## config.mk

```make
export PLATFORM = ihp-sg13g2
export DESIGN_NAME = reg_write_arbiter
export DESIGN_NICKNAME = d
export VERILOG_FILES = /design/src/rtl/reg_arb_pkg.sv /design/src/rtl/rr_pick.sv /design/src/rtl/reg_write_arbiter.sv
export SDC_FILE = /design/constraint.sdc
export NUM_CORES = 1
export LEC_CHECK = 0
export ABC_AREA = 1
export BUFFER_PORTS_ARGS = -buffer_cell sg13g2_buf_2
export CORE_AREA = 20 20 107 110
export DETAILED_ROUTE_END_ITERATION = 10
export DIE_AREA = 0 0 127 130
export GPL_TIMING_DRIVEN = 0
export HOLD_SLACK_MARGIN = 0.02
export PLACE_DENSITY = 0.71
export SYNTH_ARGS = -nofsm -noshare
export SYNTH_HDL_FRONTEND = slang
export SYNTH_SLANG_ARGS = --single-unit
```

## constraint.sdc

```tcl
create_clock -name clk_i -period 2.8 [get_ports clk_i]
set_input_delay 0.56 -clock clk_i [delete_from_list [all_inputs] [get_ports clk_i]]
set_output_delay 0.56 -clock clk_i [all_outputs]
set_load 0.05 [all_outputs]
```

## src/rtl/reg_arb_pkg.sv

```systemverilog
// Shared types and constants for the register-bank write arbiter.
// Holds the FSM encoding, counter widths and default configuration.
package reg_arb_pkg;

  typedef enum logic {
    ST_IDLE  = 1'b0,
    ST_CLEAR = 1'b1
  } state_e;

  localparam int unsigned WR_COUNT_W         = 16;
  localparam int unsigned CLR_CNT_W          = 4;
  localparam int unsigned DEFAULT_N_REQ      = 4;
  localparam int unsigned DEFAULT_WIDTH      = 8;
  localparam int unsigned DEFAULT_CLR_CYCLES = 2;

  // Index width for a requester count; never below one bit.
  function automatic int unsigned idx_width(input int unsigned n);
    return (n <= 2) ? 1 : $clog2(n);
  endfunction

endpackage

```

## src/rtl/rr_pick.sv

```systemverilog
// Combinational round-robin picker: first set request searching upward from ptr_i + 1,
// wrapping modulo N_REQ.
module rr_pick
  import reg_arb_pkg::*;
#(
  parameter int unsigned N_REQ = DEFAULT_N_REQ,
  parameter int unsigned IDX_W = idx_width(DEFAULT_N_REQ)
) (
  input  logic [N_REQ-1:0] req_i,
  input  logic [IDX_W-1:0] ptr_i,
  output logic [N_REQ-1:0] pick_o,
  output logic [IDX_W-1:0] idx_o,
  output logic             valid_o
);

  int unsigned      cand;
  logic [IDX_W-1:0] cand_idx;

  always_comb begin
    pick_o   = '0;
    idx_o    = '0;
    valid_o  = 1'b0;
    cand     = 0;
    cand_idx = '0;
    // The current holder is visited last, so it is re-granted only when alone.
    for (int unsigned k = 1; k <= N_REQ; k++) begin
      cand     = (32'(ptr_i) + k) % N_REQ;
      cand_idx = IDX_W'(cand);
      if (!valid_o && req_i[cand_idx]) begin
        valid_o         = 1'b1;
        pick_o[cand_idx] = 1'b1;
        idx_o           = cand_idx;
      end
    end
  end

endmodule

```

## src/rtl/reg_write_arbiter.sv

```systemverilog
// Round-robin write arbiter and clear sequencer for an enable-gated flop bank.
// Define REG_ARB_CLEAR_EN to build the CLEAR state and ff_reset_n sequencing.
module reg_write_arbiter
  import reg_arb_pkg::*;
#(
  parameter int unsigned N_REQ      = DEFAULT_N_REQ,
  parameter int unsigned WIDTH      = DEFAULT_WIDTH,
  parameter int unsigned CLR_CYCLES = DEFAULT_CLR_CYCLES
) (
  input  logic                   clk_i,
  input  logic                   a_reset_i,
  input  logic [N_REQ-1:0]       req_i,
  input  logic [N_REQ*WIDTH-1:0] wdata_i,
  input  logic                   clr_req_i,
  output logic [N_REQ-1:0]       gnt_o,
  output logic [WIDTH-1:0]       ff_d_o,
  output logic                   ff_enable_n_o,
  output logic                   ff_reset_n_o,
  output logic                   busy_o,
  output logic [WR_COUNT_W-1:0]  wr_count_o
);

  localparam int unsigned IDX_W = idx_width(N_REQ);

  state_e                  state_q, state_d;
  logic [IDX_W-1:0]        ptr_q, ptr_d;
  logic [N_REQ-1:0]        gnt_q, gnt_d;
  logic [WIDTH-1:0]        ff_d_q, ff_d_d;
  logic                    en_n_q, en_n_d;
  logic [WR_COUNT_W-1:0]   cnt_q, cnt_d;

  logic [N_REQ-1:0]        pick_oh;
  logic [IDX_W-1:0]        pick_idx;
  logic                    pick_valid;
  logic [WIDTH-1:0]        pick_data;

`ifdef REG_ARB_CLEAR_EN
  logic [CLR_CNT_W-1:0]    clr_cnt_q, clr_cnt_d;
  logic                    rst_n_q, rst_n_d;
  logic                    busy_q, busy_d;
`else
  logic                    unused_cfg;
  assign unused_cfg = ^{clr_req_i, CLR_CNT_W'(CLR_CYCLES)};
`endif

  rr_pick #(
    .N_REQ (N_REQ),
    .IDX_W (IDX_W)
  ) u_rr_pick (
    .req_i   (req_i),
    .ptr_i   (ptr_q),
    .pick_o  (pick_oh),
    .idx_o   (pick_idx),
    .valid_o (pick_valid)
  );

  // One-hot data mux keeps slice indices constant.
  always_comb begin
    pick_data = '0;
    for (int unsigned i = 0; i < N_REQ; i++) begin
      if (pick_oh[i]) begin
        pick_data = pick_data | wdata_i[i*WIDTH +: WIDTH];
      end
    end
  end

  always_comb begin
    state_d   = state_q;
    ptr_d     = ptr_q;
    gnt_d     = '0;
    ff_d_d    = ff_d_q;
    en_n_d    = 1'b1;
    cnt_d     = cnt_q;
`ifdef REG_ARB_CLEAR_EN
    clr_cnt_d = clr_cnt_q;
    rst_n_d   = 1'b1;
    busy_d    = 1'b0;
`endif
    unique case (state_q)
      ST_IDLE: begin
`ifdef REG_ARB_CLEAR_EN
        // Clear wins over any request sampled on the same edge.
        if (clr_req_i) begin
          state_d   = ST_CLEAR;
          clr_cnt_d = CLR_CNT_W'(CLR_CYCLES - 1);
          rst_n_d   = 1'b0;
          busy_d    = 1'b1;
        end else
`endif
        if (pick_valid) begin
          gnt_d  = pick_oh;
          ff_d_d = pick_data;
          en_n_d = 1'b0;
          ptr_d  = pick_idx;
          cnt_d  = cnt_q + 1'b1;
        end
      end
`ifdef REG_ARB_CLEAR_EN
      ST_CLEAR: begin
        if (clr_cnt_q == '0) begin
          state_d = ST_IDLE;
        end else begin
          clr_cnt_d = clr_cnt_q - 1'b1;
          rst_n_d   = 1'b0;
          busy_d    = 1'b1;
        end
      end
`endif
      default: state_d = ST_IDLE;
    endcase
  end

  always_ff @(posedge clk_i or posedge a_reset_i) begin
    if (a_reset_i) begin
      state_q   <= ST_IDLE;
      ptr_q     <= IDX_W'(N_REQ - 1);
      gnt_q     <= '0;
      ff_d_q    <= '0;
      en_n_q    <= 1'b1;
      cnt_q     <= '0;
`ifdef REG_ARB_CLEAR_EN
      clr_cnt_q <= '0;
      rst_n_q   <= 1'b1;
      busy_q    <= 1'b0;
`endif
    end else begin
      state_q   <= state_d;
      ptr_q     <= ptr_d;
      gnt_q     <= gnt_d;
      ff_d_q    <= ff_d_d;
      en_n_q    <= en_n_d;
      cnt_q     <= cnt_d;
`ifdef REG_ARB_CLEAR_EN
      clr_cnt_q <= clr_cnt_d;
      rst_n_q   <= rst_n_d;
      busy_q    <= busy_d;
`endif
    end
  end

  assign gnt_o         = gnt_q;
  assign ff_d_o        = ff_d_q;
  assign ff_enable_n_o = en_n_q;
  assign wr_count_o    = cnt_q;
`ifdef REG_ARB_CLEAR_EN
  assign ff_reset_n_o  = rst_n_q;
  assign busy_o        = busy_q;
`else
  assign ff_reset_n_o  = 1'b1;
  assign busy_o        = 1'b0;
`endif

endmodule

```

==> results of run 1 <==
-- flip-flops by register name, indices dropped and copies added (netlist names) --
register       count
ff_d_o             8
ff_enable_n_o      1
gnt_o              4
ptr_q              2
wr_count_o        16
-- metal layers --
metal	wire length, µm	vias to the layer above
Metal3	3330	12
Metal2	3830	674
Metal4	56	0
Metal1	-	927
Metal5	0	-
-- cell type report --
class,instances,share of cell area (%)
Buffer,3,0.929
Multi-Input combinational cell,170,38.0
Timing Repair Buffer,77,16.5
Clock buffer,9,3.19
Tie cell,2,0.354
Clock inverter,1,0.133
Sequential cell,31,37.0
Inverter,28,3.81
-- worst max-delay path, cell delays in order, from the launching register on --
cell,delay [ns]
dfrbpq_1,0.20
buf_8,0.09
buf_1,0.16
nand2_2,0.06
nand2_2,0.07
nand2_1,0.08
nand2_2,0.11
inv_2,0.06
nor2_1,0.06
nand2_1,0.04
nand2_1,0.07
nor2_2,0.09
buf_1,0.20
nor2b_1,0.07
nor2_1,0.07
nand3_1,0.10
-- kinds of logic (layout without fill, tap and decap cells) --
logic type                Yosys count  after routing  share of synthesized area [%]
DFF                                31             31                           46.2
and+or+nand+nor                   143            143                           37.5
other                               2              2                          0.442
buffers and inverters              31            118                           5.91
xor gates and xnor gates           15             15                           6.63
AOI/OAI and AO/OA                  12             12                           3.31
-- cell usage in the layout, fill, tap and decap left out, types with 2 or more instances in the layout --
cell,count
buf_2,66
xor2_1,6
nand3_1,21
buf_1,13
buf_4,9
nand2_2,12
nand2_1,41
dfrbpq_1,31
inv_2,2
xnor2_1,9
nor2b_1,30
nand4_1,3
a21oi_1,10
nor2_2,7
o21ai_1,2
nor3_1,5
nor2_1,21
inv_1,27
-- path summary, 6_finish.rpt --
check / startpoint / endpoint / cells after the start
worst min-delay path: wr_count_o[15] / wr_count_o[15] / 1
min in group asynchronous: a_reset_i / wr_count_o[14] / 2
worst max register to register: ptr_q[0] / ff_d_o[0] / 15
worst min register to register: wr_count_o[15] / wr_count_o[15] / 1
max in group asynchronous: a_reset_i / gnt_o[0] / 4
worst max-delay path: ptr_q[0] / ff_d_o[0] / 15
-- stage by stage --
stage          hold WS, ns  cell area, µm²  power (mW)
2_1_floorplan        0.368            3290        1.67
3_3_place_gp         0.267            3880        1.93
3_5_place_dp         0.269            3960        1.98
4_1_cts              0.278            4100        2.20
5_1_grt              0.295            4100        2.33
6_report             0.274            4100        2.18
-- report_power, final --
part	internal (mW)	switching, mW
Clock	0.118	0.0984
Combinational	0.345	0.697
Sequential	0.849	0.0716
==> out/qor.yml, run 1 <==
cells_and_area:
  multiInputGateArea_mm2: 0.00156
  syn_to_final_growth_pct: 24.8
  final_cells: 321
  antennaDiodeCount: 0
  fillers: 455
  seq_area_mm2: 0.00152
  drive_gt1_share_pct: 30.5
  utilization_pct: 54.6
  layout.nets: 361
global_route:
  grt_pass1_vias: 1748
  grt_pass1_wl_mm: 11.1
  grt_max_degree: 9
  grt_use_total_pct: 6.24
  top_usage_layer: "Metal2"
  grt_use_metal4_pct: 0
  use_metal2_pct: 14.9
  grt_overflow: 0
  antenna_found_initial: 0
  grtUsagemetal3_pct: 10.5
power:
  p_per_area_mw_per_mm2: 531
  p_leak_nw: 231
  ir_drop_mv: 3.46
yosys:
  avgSynthCellArea_um2: 14.0
  ys_top_cells_by_area: "dfrbpq_1 (46%), nand2_1 (9.1%), nor2b_1 (8.3%)"
  syn_area_mm2: 0.00329
  synth_top_flop_cell: "dfrbpq_1"
  syn_nets: 273
  yosysSeqAreaShare_pct: 46.2
  netlist.area_leader.share_pct: 46.2
  synth_cells: 234
  yosysWarnings: 1
  synth_common_cells: "nand2_1 (41), dfrbpq_1 (31), nor2b_1 (30)"
  yosysTopAreaCell: "dfrbpq_1"
  ys_ff_latch: 31
  synth.most_common_cell: "nand2_1"
  synth.distinct_cells: 22
drt:
  final_antenna_net_count: 0
  num_vias: 1613
  avgRoutedWirePerCell_um: 22.5
  initialDrtViolationCount: 67
  firstDrtPassIters: 4
  viasPerCell: 5.02
  drc_errors: 0
  drt-total-wl_mm: 7.22
placement:
  gp_congestion: 0.526
  placed_cells: 311
  post-place-ws_ns: 0.986
  dp.final_hpwl_mm: 5.89
  numPortBuffers: 66
floorplanning:
  core_area_mm2: 0.00751
  dieWidth_um: 127
  start_util_pct: 43.7
  rows: 23
  dieArea_mm2: 0.0165
  die-height_um: 130
  n_tap_cell: 0
  io_pins: 70
timing:
  tns_ns: 0
  fmax_mhz: 605
  rsz0062_at_grt: "false"
  hold_violations: 0
  setup_slack_ns: 1.15
  min_period_ns: 1.65
  maxSlewViolCount: 0
  clock_skew_ns: 0.00414
  maxSlewHeadroom_pct: 90.4
  setup_viol: 0
  tightest_slew_ns: 0.240
  fin_crit_sh_pct: 59.0
  drv_fanout: 0
clock_network:
  clkTransAtPathRegs_ns: 0.04
  cts_hold_buf: 0
  clockBufferDepth: 2
  cts_inserted_buffers: 9
  clk_latency_ns: 0.22
  tritoncts: "done"
  post_cts_resized: 0
  root_buffer: "buf_4"
  post-cts-setup-buffers: 0
  cts_max_level: 3
  cts.sinks: 31
critical_path:
  arrival_ns: 1.74
  regToRegSetupSlack_ns: 1.15
  required_ns: 2.89
  start_kind: "flip-flop"
  crit_path_end_kind: "flip-flop"
  crit_fanout: 8
  criticalPathCategory: "flip-flop to flip-flop"
outcome:
  run_status: "finished clean"
job:
  cap_violations: 0
hold_path:
  worstHoldPathType: "flip-flop to flip-flop"
Power figures use the tool's default switching activity.
==> inputs of run 2 (changes only) <==
==> constraint.sdc (replaced) <==
create_clock -name clk_i -period 1.7 [get_ports clk_i]
set_input_delay 0.34 -clock clk_i [delete_from_list [all_inputs] [get_ports clk_i]]
set_output_delay 0.34 -clock clk_i [all_outputs]
set_load 0.05 [all_outputs]
==> out/qor.yml, run 2 (synthesis gave the netlist of run 1 again) <==
floorplanning:
  n_tap_cell: 0  # unchanged
  core_area_mm2: 0.00751  # unchanged
  dieArea_mm2: 0.0165  # unchanged
  io_pins: 70  # unchanged
  rows: 23  # unchanged
  die-height_um: 130  # unchanged
  dieWidth_um: 127  # unchanged
  start_util_pct: 43.7  # unchanged
placement:
  gp_congestion: 0.526  # unchanged
  post-place-ws_ns: 0.0765  # -0.909 ns
  placed_cells: 311  # unchanged
  dp.final_hpwl_mm: 5.89  # unchanged
  numPortBuffers: 66  # unchanged
clock_network:
  cts_max_level: 3  # unchanged
  clockBufferDepth: 2  # unchanged
  post_cts_resized: 0  # unchanged
  cts.sinks: 31  # unchanged
  cts_hold_buf: 0  # unchanged
  clkTransAtPathRegs_ns: 0.04  # about the same
  tritoncts: "done"
  post-cts-setup-buffers: 0  # unchanged
  cts_inserted_buffers: 9  # unchanged
  root_buffer: "buf_4"
  clk_latency_ns: 0.22  # about the same
global_route:
  grt_use_total_pct: 6.24  # unchanged
  grtUsagemetal3_pct: 10.5  # unchanged
  use_metal2_pct: 14.9  # unchanged
  grt_max_degree: 9  # unchanged
  top_usage_layer: "Metal2"
  grt_overflow: 0  # unchanged
  grt_use_metal4_pct: 0  # unchanged
  grt_pass1_wl_mm: 11.1  # unchanged
  antenna_found_initial: 0  # unchanged
  grt_pass1_vias: 1748  # unchanged
power:
  ir_drop_mv: 5.71  # +65%
  p_per_area_mw_per_mm2: 878  # +65%
  p_leak_nw: 230  # -0.38%
  total_power_mw: 3.61  # +66%
cells_and_area:
  largest_reg_flops: 16  # unchanged
  syn_to_final_growth_pct: 25.1
  final_common_cell: "buf_2"
  layout.nets: 361  # unchanged
  fillers: 457  # +0.44%
  drive_gt1_share_pct: 32.1  # +1.6 points
  mostFrequentLayoutCells: "buf_2 (71), nand2_1 (41), dfrbpq_1 (31)"
  final_cells: 321  # unchanged
  antennaDiodeCount: 0  # unchanged
drt:
  drt-total-wl_mm: 7.20  # -0.24%
  num_vias: 1615  # +0.12%
  avgRoutedWirePerCell_um: 22.4  # -0.24%
  initialDrtViolationCount: 72  # +7.5%
  firstDrtPassIters: 4  # unchanged
  drc_errors: 0  # unchanged
  viasPerCell: 5.03  # +0.12%
  final_antenna_net_count: 0  # unchanged
critical_path:
  start_kind: "flip-flop"
  cp_slowest_stage_delay_ns: 0.20  # about the same
  criticalPathCategory: "flip-flop to flip-flop"
  crit_chain: "buf_8 -> buf_2 -> nand2_2 -> nand2_2 -> nand2_1 -> nand2_2 -> inv_2 -> nor2_1 -> nand2_1 -> nand2_1 -> nor2_2 -> buf_2 -> nor2b_1 -> nor2_1 -> nand3_1"
  arrival_ns: 1.62  # -0.12 ns
  required_ns: 1.79  # -1.10 ns
  crit_path_end_kind: "flip-flop"
  crit_fanout: 8  # unchanged
  cp_slowest_cell: "dfrbpq_1"
timing:
  min_period_ns: 1.53  # -0.123 ns
  clock_skew_ns: 0.00430  # +0.000157 ns
  whs_ns: 0.274  # +0.00000100 ns
  drv_fanout: 0  # unchanged
  fmax_mhz: 654  # +8.1%
  tightest_slew_ns: 0.247  # +0.00730 ns
  setup_slack_ns: 0.170  # -0.977 ns
  tns_ns: 0  # unchanged
  maxSlewViolCount: 0  # unchanged
  rsz0062_at_grt: "false"
  setup_viol: 0  # unchanged
  fin_crit_sh_pct: 90.0  # +31 points
  maxSlewHeadroom_pct: 90.1  # -0.29 points
  hold_violations: 0  # unchanged
job:
  cap_violations: 0  # unchanged
outcome:
  run_status: "finished clean"
hold_path:
  worstHoldPathType: "flip-flop to flip-flop"
==> run 2: critical path, delay by kind of cell, from the launching register on <==
kind          cells  cell delay [ns]
buf+inv           4             0.41
flops             1             0.20
simple gates     11             0.78
==> run 2: worst paths after layout <==
| kind | from | end | slack, ns | depth (start not counted) |
|---|---|---|---|---|
| setup / recovery | ptr_q[0] | ff_d_o[0] | 0.17 | 15 |
| hold / removal | wr_count_o[15] | wr_count_o[15] | 0.27 | 1 |
| setup reg to reg | ptr_q[0] | ff_d_o[0] | 0.17 | 15 |
| hold reg to reg | wr_count_o[15] | wr_count_o[15] | 0.27 | 1 |
| max in group asynchronous | a_reset_i | gnt_o[0] | 0.73 | 4 |
| min in group asynchronous | a_reset_i | wr_count_o[14] | 0.39 | 2 |
==> run 2: metrics by stage <==
stage / utilization [%] / area (µm²)
floorplan: - / 3290
global placement: 51.7 / 3880
detailed placement: 52.8 / 3960
CTS: 54.6 / 4100
global route: 54.7 / 4110
finish: 54.7 / 4110
==> run 2: area by class of cell <==
class	instances	area (µm²)	share of cell area, %
buffer	3	38.1	0.927
tie	2	14.5	0.353
multi-input combinational	170	1560	37.9
inverter	28	156	3.80
sequential	31	1520	37.0
clock buffer	9	131	3.18
timing repair buffer	77	688	16.7
clock inverter	1	5.44	0.132
==> run 2: report_power, final <==
group	switching (mW)	internal, mW	total, mW
Sequential	0.117	1.40	1.51
Combinational	1.15	0.587	1.74
Clock	0.162	0.195	0.357
Total	1.43	2.18	3.61
==> run 2: routing by layer <==
metal	wire, µm	share of wire, %	vias up
Metal1	-	-	925
Metal2	3830	53	675
Metal3	3290	46	15
Metal4	81	1.1	0
Metal5	0	0	-
